$ cat config.mk
export PLATFORM = ihp-sg13g2
export DESIGN_NAME = nibble_serial_addsub_flat
export DESIGN_NICKNAME = d
export VERILOG_FILES = /design/src/rtl/nibble_serial_addsub_pkg.sv /design/src/rtl/nibble_serial_addsub_if.sv /design/src/rtl/nibble_serial_addsub_rca.sv /design/src/rtl/nibble_serial_addsub.sv /design/src/flat_wrapper.sv
export SDC_FILE = /design/constraint.sdc
export NUM_CORES = 1
export LEC_CHECK = 0
export BUFFER_PORTS_ARGS = -buffer_cell sg13g2_buf_2
export CORE_ASPECT_RATIO = 0.7
export CORE_MARGIN = 20
export CORE_UTILIZATION = 33
export CTS_BUF_LIST = sg13g2_buf_8 sg13g2_buf_16
export DETAILED_ROUTE_END_ITERATION = 12
export GPL_ROUTABILITY_DRIVEN = 0
export SLEW_MARGIN = 20
export SYNTH_ARGS = -nofsm -noshare
export SYNTH_HDL_FRONTEND = slang
export SYNTH_SLANG_ARGS = --single-unit
$ cat constraint.sdc
create_clock -name clk -period 1.8 [get_ports clk]
set_input_delay 0 -clock clk [delete_from_list [all_inputs] [get_ports clk]]
set_output_delay 0 -clock clk [all_outputs]
set_load 0.1 [all_outputs]
$ cat src/rtl/nibble_serial_addsub_pkg.sv
// Shared types and constants for the nibble-serial adder/subtractor.
// Latency: n/a (declarations only).
// Backpressure: n/a.
package nibble_serial_addsub_pkg;

    localparam int NIBBLE_W = 4;

    typedef enum logic [1:0] {
        ST_IDLE = 2'd0,
        ST_RUN  = 2'd1,
        ST_DONE = 2'd2
    } state_t;

    // Width of the nibble index counter. A single-nibble datapath still gets
    // a 1-bit counter so no zero-width vectors appear.
    function automatic int idx_w(input int nib);
        if (nib <= 1) begin
            return 1;
        end
        return $clog2(nib);
    endfunction

endpackage

$ cat src/rtl/nibble_serial_addsub_if.sv
// Operation request / result bundle between issuer, adder and consumer.
// Latency: n/a (wires only).
// Backpressure: in_valid/in_ready on requests, out_valid/out_ready on results.
// master: drives in_valid/in_a/in_b/in_sub/out_ready, observes the rest.
// slave : the adder; drives in_ready and all out_* signals.
interface nibble_serial_addsub_if #(
    parameter int WIDTH = 16
);
    logic             in_valid;
    logic             in_ready;
    logic [WIDTH-1:0] in_a;
    logic [WIDTH-1:0] in_b;
    logic             in_sub;
    logic             out_valid;
    logic             out_ready;
    logic [WIDTH-1:0] out_s;
    logic             out_cout;
    logic             out_ovf;
    logic             out_zero;

    modport master (
        output in_valid, in_a, in_b, in_sub, out_ready,
        input  in_ready, out_valid, out_s, out_cout, out_ovf, out_zero
    );

    modport slave (
        input  in_valid, in_a, in_b, in_sub, out_ready,
        output in_ready, out_valid, out_s, out_cout, out_ovf, out_zero
    );
endinterface

$ cat src/rtl/nibble_serial_addsub_rca.sv
// 4-bit ripple-carry adder slice (four_bit_RCA).
// Latency: combinational.
// Backpressure: none.
// Ports: i_a, i_b (4-bit operands), i_cin (carry in) -> o_s (4-bit sum), o_cout.
module four_bit_RCA
    import nibble_serial_addsub_pkg::*;
(
    input  logic [NIBBLE_W-1:0] i_a,
    input  logic [NIBBLE_W-1:0] i_b,
    input  logic                i_cin,
    output logic [NIBBLE_W-1:0] o_s,
    output logic                o_cout
);
    logic [NIBBLE_W:0] w_c;

    assign w_c[0] = i_cin;

    for (genvar i = 0; i < NIBBLE_W; i++) begin : g_fa
        assign o_s[i]     = i_a[i] ^ i_b[i] ^ w_c[i];
        assign w_c[i + 1] = (i_a[i] & i_b[i]) | (w_c[i] & (i_a[i] ^ i_b[i]));
    end

    assign o_cout = w_c[NIBBLE_W];
endmodule

$ cat src/rtl/nibble_serial_addsub.sv
// WIDTH-bit add/subtract done one nibble per clock through a single 4-bit slice.
// Latency: out_valid rises WIDTH/4 cycles after the accepting edge.
// Backpressure: result held in DONE until out_ready; in_ready low while busy.
// Ports: clk, rst (sync, active-high), bus (slave modport of nibble_serial_addsub_if).
module nibble_serial_addsub
    import nibble_serial_addsub_pkg::*;
#(
    parameter int WIDTH = 16
) (
    input  logic                  clk,
    input  logic                  rst,
    nibble_serial_addsub_if.slave bus
);
    localparam int NIB = WIDTH / NIBBLE_W;
    localparam int IW  = idx_w(NIB);
    localparam int MSB = WIDTH - 1;

    if ((WIDTH % NIBBLE_W) != 0 || WIDTH < NIBBLE_W) begin : g_bad_width
        $error("nibble_serial_addsub: WIDTH must be a multiple of 4 and >= 4");
    end

    state_t              r_state;
    state_t              w_state_nxt;
    logic [WIDTH-1:0]    r_a, r_b, r_s;
    logic [WIDTH-1:0]    w_s_nxt;
    logic                r_sub, r_carry, r_cout, r_ovf, r_zero;
    logic [IW-1:0]       r_idx;
    logic                w_in_rdy, w_out_vld, w_accept, w_last;
    logic [NIBBLE_W-1:0] w_a_nib, w_b_nib, w_sum;
    logic                w_cin, w_cout, w_ovf;

    // Operand nibbles for the current pass; B is inverted for subtraction
    // before it reaches the plain adder slice.
    assign w_a_nib = r_a[NIBBLE_W*int'(r_idx) +: NIBBLE_W];
    assign w_b_nib = r_b[NIBBLE_W*int'(r_idx) +: NIBBLE_W] ^ {NIBBLE_W{r_sub}};

    // First nibble takes the +1 of two's-complement subtraction from sub;
    // later nibbles chain the registered carry.
    assign w_cin  = (r_idx == '0) ? r_sub : r_carry;
    assign w_last = (r_idx == IW'(NIB - 1));

    four_bit_RCA u_slice (
        .i_a    (w_a_nib),
        .i_b    (w_b_nib),
        .i_cin  (w_cin),
        .o_s    (w_sum),
        .o_cout (w_cout)
    );

    // Full result with the current nibble merged in, so the zero flag sees
    // the final nibble rather than the stale register contents.
    always_comb begin
        w_s_nxt = r_s;
        w_s_nxt[NIBBLE_W*int'(r_idx) +: NIBBLE_W] = w_sum;
    end

    assign w_ovf = (r_a[MSB] == (r_b[MSB] ^ r_sub)) & (w_sum[NIBBLE_W-1] != r_a[MSB]);

    always_ff @(posedge clk) begin
        if (rst) begin
            r_state <= ST_IDLE;
        end else begin
            r_state <= w_state_nxt;
        end
    end

    always_comb begin
        w_state_nxt = r_state;
        w_in_rdy    = 1'b0;
        w_out_vld   = 1'b0;
        case (r_state)
            ST_IDLE: begin
                w_in_rdy = 1'b1;
                if (bus.in_valid) begin
                    w_state_nxt = ST_RUN;
                end
            end
            ST_RUN: begin
                if (w_last) begin
                    w_state_nxt = ST_DONE;
                end
            end
            ST_DONE: begin
                w_out_vld = 1'b1;
                if (bus.out_ready) begin
                    w_state_nxt = ST_IDLE;
                end
            end
            default: w_state_nxt = ST_IDLE;
        endcase
    end

    assign w_accept = w_in_rdy & bus.in_valid;

    always_ff @(posedge clk) begin
        if (rst) begin
            r_a     <= '0;
            r_b     <= '0;
            r_sub   <= 1'b0;
            r_carry <= 1'b0;
            r_idx   <= '0;
            r_s     <= '0;
            r_cout  <= 1'b0;
            r_ovf   <= 1'b0;
            r_zero  <= 1'b0;
        end else if (w_accept) begin
            r_a     <= bus.in_a;
            r_b     <= bus.in_b;
            r_sub   <= bus.in_sub;
            r_carry <= bus.in_sub;
            r_idx   <= '0;
        end else if (r_state == ST_RUN) begin
            r_s     <= w_s_nxt;
            r_carry <= w_cout;
            r_idx   <= r_idx + 1'b1;
            if (w_last) begin
                r_cout <= w_cout;
                r_ovf  <= w_ovf;
                r_zero <= (w_s_nxt == '0);
                r_idx  <= '0;
            end
        end
    end

    assign bus.in_ready  = w_in_rdy;
    assign bus.out_valid = w_out_vld;
    assign bus.out_s     = r_s;
    assign bus.out_cout  = r_cout;
    assign bus.out_ovf   = r_ovf;
    assign bus.out_zero  = r_zero;
endmodule

$ cat src/flat_wrapper.sv
// flat-port wrapper written by rule: the top's interface ports become plain ports
module nibble_serial_addsub_flat import nibble_serial_addsub_pkg::*;
#(
    parameter int WIDTH = 16
)
  (clk, rst, bus_in_valid, bus_in_a, bus_in_b, bus_in_sub, bus_out_ready, bus_in_ready, bus_out_valid, bus_out_s, bus_out_cout, bus_out_ovf, bus_out_zero);
  nibble_serial_addsub_if #(.WIDTH(WIDTH)) bus_i ();
  input  logic clk;
  input  logic rst;
  input wire logic [$bits(bus_i.in_valid)-1:0] bus_in_valid;
  input wire logic [$bits(bus_i.in_a)-1:0] bus_in_a;
  input wire logic [$bits(bus_i.in_b)-1:0] bus_in_b;
  input wire logic [$bits(bus_i.in_sub)-1:0] bus_in_sub;
  input wire logic [$bits(bus_i.out_ready)-1:0] bus_out_ready;
  output wire logic [$bits(bus_i.in_ready)-1:0] bus_in_ready;
  output wire logic [$bits(bus_i.out_valid)-1:0] bus_out_valid;
  output wire logic [$bits(bus_i.out_s)-1:0] bus_out_s;
  output wire logic [$bits(bus_i.out_cout)-1:0] bus_out_cout;
  output wire logic [$bits(bus_i.out_ovf)-1:0] bus_out_ovf;
  output wire logic [$bits(bus_i.out_zero)-1:0] bus_out_zero;
  assign bus_i.in_valid = bus_in_valid;
  assign bus_i.in_a = bus_in_a;
  assign bus_i.in_b = bus_in_b;
  assign bus_i.in_sub = bus_in_sub;
  assign bus_i.out_ready = bus_out_ready;
  assign bus_in_ready = bus_i.in_ready;
  assign bus_out_valid = bus_i.out_valid;
  assign bus_out_s = bus_i.out_s;
  assign bus_out_cout = bus_i.out_cout;
  assign bus_out_ovf = bus_i.out_ovf;
  assign bus_out_zero = bus_i.out_zero;
  nibble_serial_addsub #(.WIDTH(WIDTH)) u_core (.clk(clk), .rst(rst), .bus(bus_i));
endmodule
==> results.md, run 1 <==
* Status: finished, violations left
* Failing checks: fanout limit
* Total GRT Usage at 6.072%
* Clock power frac at 44.3%
* Yosys top cell area share at 47.09%
* Nets@finish at 616
* PwrDens at 491.3 nW/um2
* Final setup TNS at 0 ns
* Int Power at 3.352 mW
* Sw frac at 19.28%
* Pin count of the biggest net entering global routing at 17
* LEAKAGE at 583.0 nW
* Most common library cells after synthesis: nand2_1 (98), a21oi_1 (60), dfrbpq_1 (57)
* Fin crit period at 1.695 ns
* DR iter-0 viols at 133
* Mapped Area at 5929 um2
* Antenna violations before repair at 0
* Share of post-route cells with drive strength above 1 at 15.24%
* Combinational fraction of design power at 11.9%
* Starting Density at 35.05%
* Hold Slack at 0.01583 ns
* Worst Path Max Fanout at 6
* Clk slew on worst S/H paths at 0.03 ns
* Max rail drop VDD at 9.057 mV
* Synthesized area per cell at 15.56 um2
* Tap Cells at 0
* Crit-path cells: buf_4, nor2_2, mux2_2, o21ai_1, a22oi_1, xnor2_1, buf_8, mux2_1, nor3_2, o21ai_1, a221oi_1
* Worst Path Required at 1.95 ns
* Synth area leader: dfrbpq_1
* Filler instances at 985
* P_sw at 0.8007 mW
* Placed Instances at 511
* Vias in the first global route at 3345
* Final Hold Vio Count at 0
* DP HPWL at 10310 um
* Routed WL per cell at 23.27 um
* CTS Sinks at 57
* Die H at 152.2 um
* # IOs at 58
* Fin cells at 584
* Sequential power share at 43.8%
* H-tree Lvls at 4
* Most used cell, CP: o21ai_1
* Tightest Pin Transition at 0.3167 ns
* Most common cell in the netlist: nand2_1
* IO Port Bufs at 57
* Synth Register Bits at 57
* Post-synth top flop: dfrbpq_1
* Num rows at 28
* Top post-synthesis cells by area: dfrbpq_1 (47%), nand2_1 (12%), a21oi_1 (9.2%)
* Synth warn at 1
* Layout area overhead at 42.59%
* # diodes at 0
* Crit end category: flop
* GRT overflow at 0
* Via count at 3174
* Max-slew headroom at 87.37%
* Count of cell types in the netlist at 33
* Clock latency on the worst-skew pair at 0.29 ns
* Final worst path period share at 94.15%
* Post-DP Area at 6927 um2
* Pins over their fanout limit at 1
* Post-Route WL at 13590 um
* CP max-delay cell: mux2_2
* Total CTS buffers at 17
* Core Area at 16920 um2
* Synth Instances at 381
* Antenna viol nets, final at 0
* Kind of start point of the critical path: flop
* Worst path max stage delay at 0.24 ns
* Longest Clk Path Bufs at 2
* Die W at 200.2 um
* Crit path DAT at 1.85 ns
* Final instance area at 8455 um2
* Total iterations of the first detailed-routing run at 4
* DRC viols at 0
* Slew Viols, Final at 0
* Max Cap Viol at 0
* Setup Skew at 0.003242 ns
* Final setup fails at 0
* CTS Root Cell: buf_8
* CTS tree: built
* Max Clk Rate at 590.1 MHz
* Vias/cell at 5.435
* Post-synthesis sequential area ratio at 47.09%
* DIE AREA at 30460 um2
* Worst hold-check path type: in2reg
* Crit path kind: reg2reg
* Wire length of the first global-routing pass at 21180 um
==> stage by stage <==
step / setup WS [ns] / total power [mW] / util [%]
floorplan: 0.1762 / 2.123 / -
global placement: 0.01887 / 2.236 / 40.95
detailed placement: -0.04897 / 2.245 / 40.95
CTS: 0.009397 / 4.149 / 49.28
global route: -0.005657 / 4.286 / 49.98
finish: 0.1054 / 4.154 / 49.98
==> cells by family after synthesis <==
| group | Yosys count | synth area share, % |
|---|---|---|
| other | 1 | 0.1224 |
| XOR/XNOR | 12 | 2.938 |
| AND/OR/NAND/NOR | 176 | 24.02 |
| AO/OA/AOI/OAI | 86 | 13.83 |
| buffers and inverters | 36 | 5.294 |
| multiplexers | 13 | 6.701 |
| flip-flops | 57 | 47.09 |
==> power groups by stage <==
stage	combinational, mW	clock (mW)	sequential (mW)
after CTS	0.465	1.86	1.82
after global placement	0.405	0	1.83
after global routing	0.538	1.92	1.82
after floorplan	0.270	0	1.85
final	0.494	1.84	1.82
after detailed placement	0.412	0	1.83
==> layout make-up <==
| type | count | area, um2 | share of cell area (%) |
|---|---|---|---|
| Clock inverter | 7 | 38.10 | 0.4506 |
| Inverter | 12 | 65.32 | 0.7725 |
| Multi-Input combinational cell | 287 | 2825 | 33.41 |
| Clock buffer | 17 | 749.3 | 8.863 |
| Timing Repair Buffer | 147 | 1568 | 18.54 |
| Tie cell | 57 | 413.7 | 4.893 |
| Sequential cell | 57 | 2796 | 33.07 |
==> metal layers <==
layer	GRT usage (%)	share of wire [%]	routed length, um	vias up
Metal3	10.44	46	6268	39
Metal4	0	2.1	279	6
Metal1	-	-	-	1686
Metal5	0	0.44	60	-
Metal2	14.20	51	6982	1443
==> layout by cell type, fill, tap and decap left out, types with 3 or more instances in the layout <==
cell           netlist  routed
nand2_1             98      98
xnor2_1             10      10
nor3_1              11      10
nor3_2               2       3
and2_1               3       3
buf_1               17      45
or2_1                6       6
nand2b_1             4       4
a22oi_1              3       3
inv_1               12      19
buf_16               1      16
tiehi                1      57
a21oi_1             60      60
o21ai_1             16      16
buf_8                1       3
mux4_1               8       8
dfrbpq_1            57      55
a221oi_1             5       5
nor4_1               6       6
mux2_1               4       3
nor2b_1              9       9
nor2_1              26      26
nand3_1              3       3
buf_2                3      60
dlygate4sd3_1        0      38
==> worst paths after layout <==
kind	start	to	slack [ns]	cells after the start
setup / recovery	u_core.r_idx[0]	u_core.bus.out_zero	0.11	11
hold / removal	rst	u_core.bus.out_ovf	0.02	4
setup reg to reg	u_core.r_idx[0]	u_core.bus.out_zero	0.11	11
hold reg to reg	u_core.r_a[8]	u_core.r_a[8]	0.30	2
==> repair_timing <==
action | 4_1_cts | 5_1_grt
setup endpoints to repair | 2 | 11
gates resized for setup | 1 | 5
endpoints found under the hold margin | 35 | 0
hold buffers | 38 | 0
setup buffers | 0 | 11
pin swaps | 1 | 5
==> registers in the layout, summed over array words and instances, names as in the netlist <==
| name | cells |
|---|---|
| u_core.r_a | 16 |
| u_core.r_b | 16 |
| u_core.bus.out_cout | 1 |
| u_core.r_state | 2 |
| u_core.r_idx | 2 |
| u_core.bus.out_s | 16 |
| u_core.bus.out_zero | 1 |
| u_core.r_carry | 1 |
| u_core.bus.out_ovf | 1 |
| u_core.r_sub | 1 |
==> critical path, delay by kind of cell, from the launching register on <==
family	cells	cell delay, ns
xor+xnor	1	0.13
mux	2	0.36
buf+inv	2	0.21
simple gates	2	0.17
compound gates	4	0.47
flops	1	0.22
No activity file was read; power rests on OpenSTA's default activity.
==> inputs of run 2 (changes only) <==
--- a/config.mk
+++ b/config.mk
@@ -12,6 +12,7 @@
 export CTS_BUF_LIST = sg13g2_buf_8 sg13g2_buf_16
 export DETAILED_ROUTE_END_ITERATION = 12
 export GPL_ROUTABILITY_DRIVEN = 0
+export PLACE_DENSITY = 0.53
 export SLEW_MARGIN = 20
 export SYNTH_ARGS = -nofsm -noshare
 export SYNTH_HDL_FRONTEND = slang
==> run 2 against run 1 <==
  * The flow still finishes with violations (fanout limit)
  * Fmax down 1.7%
  * Total power is essentially flat
  * Clock skew rose by 0.0029 ns
  * Sequential power about the same
  * Worst setup slack worse by 0.029 ns
  * Critical path depth fell by 1
  * Final cell count rose by 1.4%
==> results.md, run 2 (synthesis gave the netlist of run 1 again) <==
* Worst Path Required at 1.95 ns (about the same)
* Via count at 3038 (-4.3%)
* Clock power frac at 44.3% (about the same)
* Die H at 152.2 um (unchanged)
* Total CTS buffers at 17 (unchanged)
* Post-DP Area at 6926 um2 (about the same)
* Worst setup path start: u_core.r_idx[0]
* Pre-CTS setup slack at -0.06431 ns (-0.01534 ns)
* Max Used Layer: Metal4
* Worst hold-check path type: in2reg
* Post-layout util at 50.41% (+0.43 points)
* Die W at 200.2 um (unchanged)
* Longest Clk Path Bufs at 2 (unchanged)
* Hold Crit Start: bus_in_b[1]
* Total GRT Usage at 5.964% (-0.11 points)
* DRC viols at 0 (unchanged)
* Tightest Pin Transition at 0.3044 ns (-0.01230 ns)
* Worst Hold End: u_core.r_b[1]
* Starting Density at 35.05% (unchanged)
* Critical path buffers and inverters at 1 (-1)
* CTS Sinks at 57 (unchanged)
* Core Area at 16920 um2 (unchanged)
* Max-slew headroom at 87.86% (+0.49 points)
* Status: finished, violations left
* Max Cap Viol at 0 (unchanged)
* Wire length of the first global-routing pass at 20840 um (-1.6%)
* Final instance area at 8528 um2 (+0.86%)
* CTS Root Cell: buf_8
* Antenna violations before repair at 0 (unchanged)
* Metal4 routed WL at 53 um (-81%)
* LEAKAGE at 580.1 nW (-0.50%)
* Clk slew on worst S/H paths at 0.03 ns (about the same)
* Tap Cells at 0 (unchanged)
* Routed WL per cell at 22.44 um (-3.6%)
* Nets@finish at 624 (+1.3%)
* Failing checks: fanout limit
* Pins over their fanout limit at 1 (unchanged)
* Final worst path period share at 95.77% (+1.6 points)
* Worst path max stage delay at 0.23 ns (about the same)
* Hold Slack at 0.2509 ns (+0.2351 ns)
* DR WL Metal3 at 6602 um (+5.3%)
* Num rows at 28 (unchanged)
* Reg2reg start: u_core.r_idx[0]
* GRT overflow at 0 (unchanged)
* Worst hold path depth at 4 (unchanged)
* RSZ-0062 raised after global routing: yes
* Combinational fraction of design power at 11.9% (about the same)
* Final Hold Vio Count at 0 (unchanged)
* Metal2 WL at 6628 um (-5.1%)
* # IOs at 58 (unchanged)
* H-tree Lvls at 4 (unchanged)
* PwrDens at 487.1 nW/um2 (-0.84%)
* Commonest non-fill, non-tap cell in the layout: nand2_1
* DIE AREA at 30460 um2 (unchanged)
* P_sw at 0.7998 mW (-0.10%)
* Fin crit period at 1.724 ns (+0.02924 ns)
* Max rail drop VDD at 4.571 mV (-50%)
* Int Power at 3.353 mW (about the same)
* Max Clk Rate at 580.1 MHz (-1.7%)
* Clock latency on the worst-skew pair at 0.29 ns (about the same)
* DR iter-0 viols at 71 (-47%)
* Crit end category: flop
* Most used cell, CP: o21ai_1
* Top cell family by delay on the critical path: compound AO/OA/AOI/OAI gates
* Crit path kind: reg2reg
* Slew Viols, Final at 0 (unchanged)
* CTS tree: built
* Commonest non-fill, non-tap cells in the layout: nand2_1 (98), buf_2 (64), a21oi_1 (60)
* Vias in the first global route at 3297 (-1.4%)
* Crit-path cells: nor2_2, mux2_2, buf_1, o21ai_1, a22oi_1, xnor2_1, mux2_1, nor3_2, o21ai_1, a221oi_1
* Vias/cell at 5.132 (-5.6%)
* Layout area overhead at 43.82%
* Final setup fails at 0 (unchanged)
* IO Port Bufs at 57 (unchanged)
* Setup Skew at 0.006124 ns (+0.002883 ns)
* Sw frac at 19.26% (-0.021 points)
* Reg2Reg Depth at 10 (-1)
* Kind of start point of the critical path: flop
* Reg2Reg Setup Slack at 0.08 ns (-0.03 ns)
* Pin count of the biggest net entering global routing at 17 (unchanged)
* Sequential power share at 43.8% (about the same)
* # diodes at 0 (unchanged)
* Share of post-route cells with drive strength above 1 at 15.54% (+0.30 points)
* DP HPWL at 10370 um (+0.58%)
* CP max-delay cell: dfrbpq_2
* RR Endpoint: u_core.bus.out_zero
* Post-Route WL at 13280 um (-2.3%)
* Worst Setup Slack, final at 0.07614 ns (-0.02924 ns)
* Crit path DAT at 1.88 ns (+0.03 ns)
* Worst Path Max Fanout at 6 (unchanged)
* Total iterations of the first detailed-routing run at 4 (unchanged)
* Antenna viol nets, final at 0 (unchanged)
[run 2: final cells by class]
cell class	instances	area, um2
Multi-Input combinational cell	287	2829
Inverter	12	65.32
Sequential cell	57	2796
Clock inverter	7	38.10
Clock buffer	17	749.3
Timing Repair Buffer	155	1637
Fill cell	992	8390
Tie cell	57	413.7
[run 2: repair_timing]
action                                  in CTS  in global routing
gates cloned                                 0                  0
endpoints found under the setup margin       1                 15
setup buffers                                6                  8
pin swaps                                    2                  5
hold endpoints to repair                    37                  0
resized for setup                            3                 10
hold buffers                                40                  0
[run 2: how the worst max path moves through the flow]
stage / to / slack, ns / cells after the start
floorplan: u_core.r_a[0] / 0.18 / 5
global placement: u_core.bus.out_zero / -0.07 / 10
detailed placement: u_core.bus.out_zero / -0.06 / 10
CTS: u_core.bus.out_zero / 0.05 / 10
global route: u_core.bus.out_zero / -0.04 / 10
finish: u_core.bus.out_zero / 0.08 / 10
[run 2: power groups by stage]
stage	registers (mW)	clock network, mW	logic [mW]
2_1_floorplan	1.85	0	0.270
3_3_place_gp	1.83	0	0.414
5_1_grt	1.82	1.93	0.539
6_report	1.82	1.84	0.495
4_1_cts	1.82	1.87	0.481
3_5_place_dp	1.83	0	0.415
[run 2: metrics by stage]
| step | instances | power (mW) | setup TNS, ns |
|---|---|---|---|
| after global placement | 514 | 2.246 | -0.06783 |
| after detailed placement | 514 | 2.248 | -0.06431 |
| after CTS | 584 | 4.172 | 0 |
| final | 592 | 4.154 | 0 |
| after global routing | 592 | 4.289 | -0.1796 |
| after floorplan | 437 | 2.123 | 0 |
[run 2: metal layers]
metal   global-route usage [%]  vias up
Metal1                       -     1703
Metal4                       0        0
Metal2                   13.02     1321
Metal5                       0        -
Metal3                   10.99       14
[run 2: tightest hold or removal path: stages]
cell	delay, ns
dlygate4sd3_1	0.36
buf_2	0.07
nand2_1	0.03
a21oi_1	0.05
==> inputs of run 3 (changes only) <==
--- a/config.mk
+++ b/config.mk
@@ -7,12 +7,12 @@
 export LEC_CHECK = 0
 export BUFFER_PORTS_ARGS = -buffer_cell sg13g2_buf_2
 export CORE_ASPECT_RATIO = 0.7
-export CORE_MARGIN = 20
+export CORE_MARGIN = 25
 export CORE_UTILIZATION = 33
 export CTS_BUF_LIST = sg13g2_buf_8 sg13g2_buf_16
 export DETAILED_ROUTE_END_ITERATION = 12
 export GPL_ROUTABILITY_DRIVEN = 0
-export PLACE_DENSITY = 0.53
+export PLACE_DENSITY = 0.49
 export SLEW_MARGIN = 20
 export SYNTH_ARGS = -nofsm -noshare
 export SYNTH_HDL_FRONTEND = slang
==> run 3 against run 2 <==
  * The run still ends with fanout limit unresolved
  * Core utilization shrank 1.7 points
  * Via count rose by 2.3%
  * Fmax increased by 2.1%
  * Die area increased by 12%
  * Final cell count stayed put
  * Wire length is 2.9% higher
  * Register-to-register slack improved by 0.04 ns
  * Clock power about the same
  * Combinational power rose by 4.6%
  * Hold slack got worse by 0.24 ns
  * Largest cell class unchanged
==> results.md, run 3 (synthesis gave the netlist of run 1 again) <==
* RSZ-0062 raised after global routing: yes
* Layout area overhead at 43.51%
* Total GRT Usage at 5.618% (-0.35 points)
* DRC viols at 0 (unchanged)
* Share of post-route cells with drive strength above 1 at 15.71% (+0.17 points)
* Worst Setup Slack, final at 0.1118 ns (+0.03568 ns)
* Metal2 Usage GRT at 12.85% (-0.17 points)
* PwrDens at 492.4 nW/um2 (+1.1%)
* Pin count of the biggest net entering global routing at 17 (unchanged)
* Reg2Reg Depth at 11 (+1)
* Max rail drop VDD at 7.202 mV (+58%)
* Starting Density at 33.94% (-1.1 points)
* Metal4 Usage GRT at 0% (unchanged)
* Total iterations of the first detailed-routing run at 4 (unchanged)
* Core Area at 17470 um2 (+3.3%)
* Fin crit period at 1.688 ns (-0.03568 ns)
* Post-Route WL at 13670 um (+2.9%)
* Tap Cells at 0 (unchanged)
* Routed WL per cell at 23.09 um (+2.9%)
* Status: finished, violations left
* Commonest non-fill, non-tap cell in the layout: nand2_1
* Post-layout util at 48.71% (-1.7 points)
* Worst setup path start: u_core.r_idx[0]
* CP Capture Point: u_core.bus.out_zero
* Final instance area at 8510 um2 (-0.21%)
* Final setup fails at 0 (unchanged)
* Vias/cell at 5.252 (+2.3%)
* Via count at 3109 (+2.3%)
* Die H at 162.2 um (+6.6%)
* LEAKAGE at 606.6 nW (+4.6%)
* Die W at 210.2 um (+5.0%)
* Clk slew on worst S/H paths at 0.03 ns (about the same)
* Reg2reg start: u_core.r_idx[0]
* CTS Root Cell: buf_8
* Final Hold Vio Count at 0 (unchanged)
* Worst hold-check path type: in2reg
* Metal2 WL at 6898 um (+4.1%)
* Crit path kind: reg2reg
* Failing checks: fanout limit
* Num rows at 29 (+3.6%)
* Antenna violations before repair at 0 (unchanged)
* Kind of start point of the critical path: flop
* Antenna viol nets, final at 0 (unchanged)
* Commonest non-fill, non-tap cells in the layout: nand2_1 (98), buf_2 (65), a21oi_1 (60)
* CTS Sinks at 57 (unchanged)
* Longest Clk Path Bufs at 2 (unchanged)
* Hold Slack at 0.01386 ns (-0.2370 ns)
* Clock latency on the worst-skew pair at 0.30 ns (about the same)
* CTS tree: built
* Total CTS buffers at 17 (unchanged)
* Wire length of the first global-routing pass at 21630 um (+3.8%)
* DIE AREA at 34090 um2 (+12%)
* Reg2Reg Setup Slack at 0.11 ns (+0.04 ns)
* Crit path DAT at 1.84 ns (-0.04 ns)
* # diodes at 0 (unchanged)
* Nets@finish at 624 (unchanged)
* Pre-CTS setup slack at -0.05332 ns (+0.01099 ns)
* DR iter-0 viols at 115 (+62%)
* Worst Path Required at 1.95 ns (about the same)
* Post-DP Area at 6922 um2 (about the same)
* Metal4 routed WL at 69 um (+30%)
* Max Clk Rate at 592.4 MHz (+2.1%)
* DP HPWL at 10620 um (+2.4%)
* GRT overflow at 0 (unchanged)
* Placed Instances at 513 (-0.19%)
* Fin cells at 592 (unchanged)
* Crit end category: flop
* RR Endpoint: u_core.bus.out_zero
* Slew Viols, Final at 0 (unchanged)
* Max-slew headroom at 87.50% (-0.36 points)
* Metal3 GRT Util at 9.924% (-1.1 points)
* # IOs at 58 (unchanged)
* IO Port Bufs at 57 (unchanged)
* Final worst path period share at 93.79% (-2.0 points)
* Pins over their fanout limit at 1 (unchanged)
* Worst Path Max Fanout at 7 (+1)
* H-tree Lvls at 4 (unchanged)
* DR WL Metal3 at 6700 um (+1.5%)
* Setup Skew at 0.003439 ns (-0.002685 ns)
* Max Cap Viol at 0 (unchanged)
* Tightest Pin Transition at 0.3133 ns (+0.008953 ns)
* Vias in the first global route at 3328 (+0.94%)
* Global route hottest layer: Metal2
==> run 3: cell count changes in the layout (fill, tap and decap cells not counted) <==
cell	delta
buf_4	+2
dfrbpq_1	+2
dfrbpq_2	-2
dlygate4sd3_1	-2
buf_2	+1
buf_8	-1
nor2b_1	-1
nor2b_2	+1
==> run 3: per-stage QoR <==
stage | setup TNS, ns | power (mW)
floorplan | 0 | 2.123
global placement | -0.05146 | 2.255
detailed placement | -0.05332 | 2.252
CTS | 0 | 4.177
global route | -0.1415 | 4.339
finish | 0 | 4.190
==> run 3: worst min-delay path by stage <==
stage | startpoint | to | slack, ns | cells after the start
finish | rst | u_core.bus.out_ovf | 0.01 | 4
global route | rst | u_core.bus.out_ovf | 0.04 | 4
CTS | rst | u_core.bus.out_ovf | 0.02 | 4
detailed placement | bus_in_b[14] | u_core.r_b[14] | 0.18 | 3
global placement | bus_in_a[9] | u_core.r_a[9] | 0.17 | 3
floorplan | bus_in_valid | u_core.r_idx[1] | 0.09 | 1
==> run 3: repair_timing <==
| item | CTS | global route |
|---|---|---|
| hold endpoints to repair | 37 | 0 |
| endpoints found under the setup margin | 1 | 14 |
| hold buffers | 38 | 0 |
| gates cloned | 0 | 0 |
| pin swaps | 1 | 10 |
| setup buffers | 4 | 13 |
| resized for setup | 3 | 9 |
==> run 3: worst max-delay path: stages, from the launching register on <==
cell	delay, ns
dfrbpq_1	0.18
buf_4	0.12
mux4_1	0.24
buf_4	0.10
o21ai_1	0.09
a22oi_1	0.10
xnor2_1	0.13
buf_8	0.10
mux2_1	0.12
nor3_2	0.08
o21ai_1	0.12
a221oi_1	0.16
==> run 3: power breakdown <==
part | total, mW | internal, mW | switching (mW)
clock | 1.86 | 1.34 | 0.517
sequential | 1.82 | 1.79 | 0.0260
combinational | 0.518 | 0.238 | 0.280
total | 4.19 | 3.37 | 0.823
==> run 3: area by class of cell <==
| type | count | area, um2 |
|---|---|---|
| clock buffer | 17 | 749.3 |
| clock inverter | 7 | 38.10 |
| fill | 1074 | 8960 |
| inverter | 12 | 65.32 |
| multi-input combinational | 287 | 2832 |
| sequential | 57 | 2792 |
| tie | 57 | 413.7 |
| timing repair buffer | 155 | 1618 |
==> run 3: layer usage <==
metal / share of wire, % / vias up
Metal1: - / 1704
Metal2: 50 / 1383
Metal3: 49 / 22
Metal4: 0.50 / 0
Metal5: 0 / -
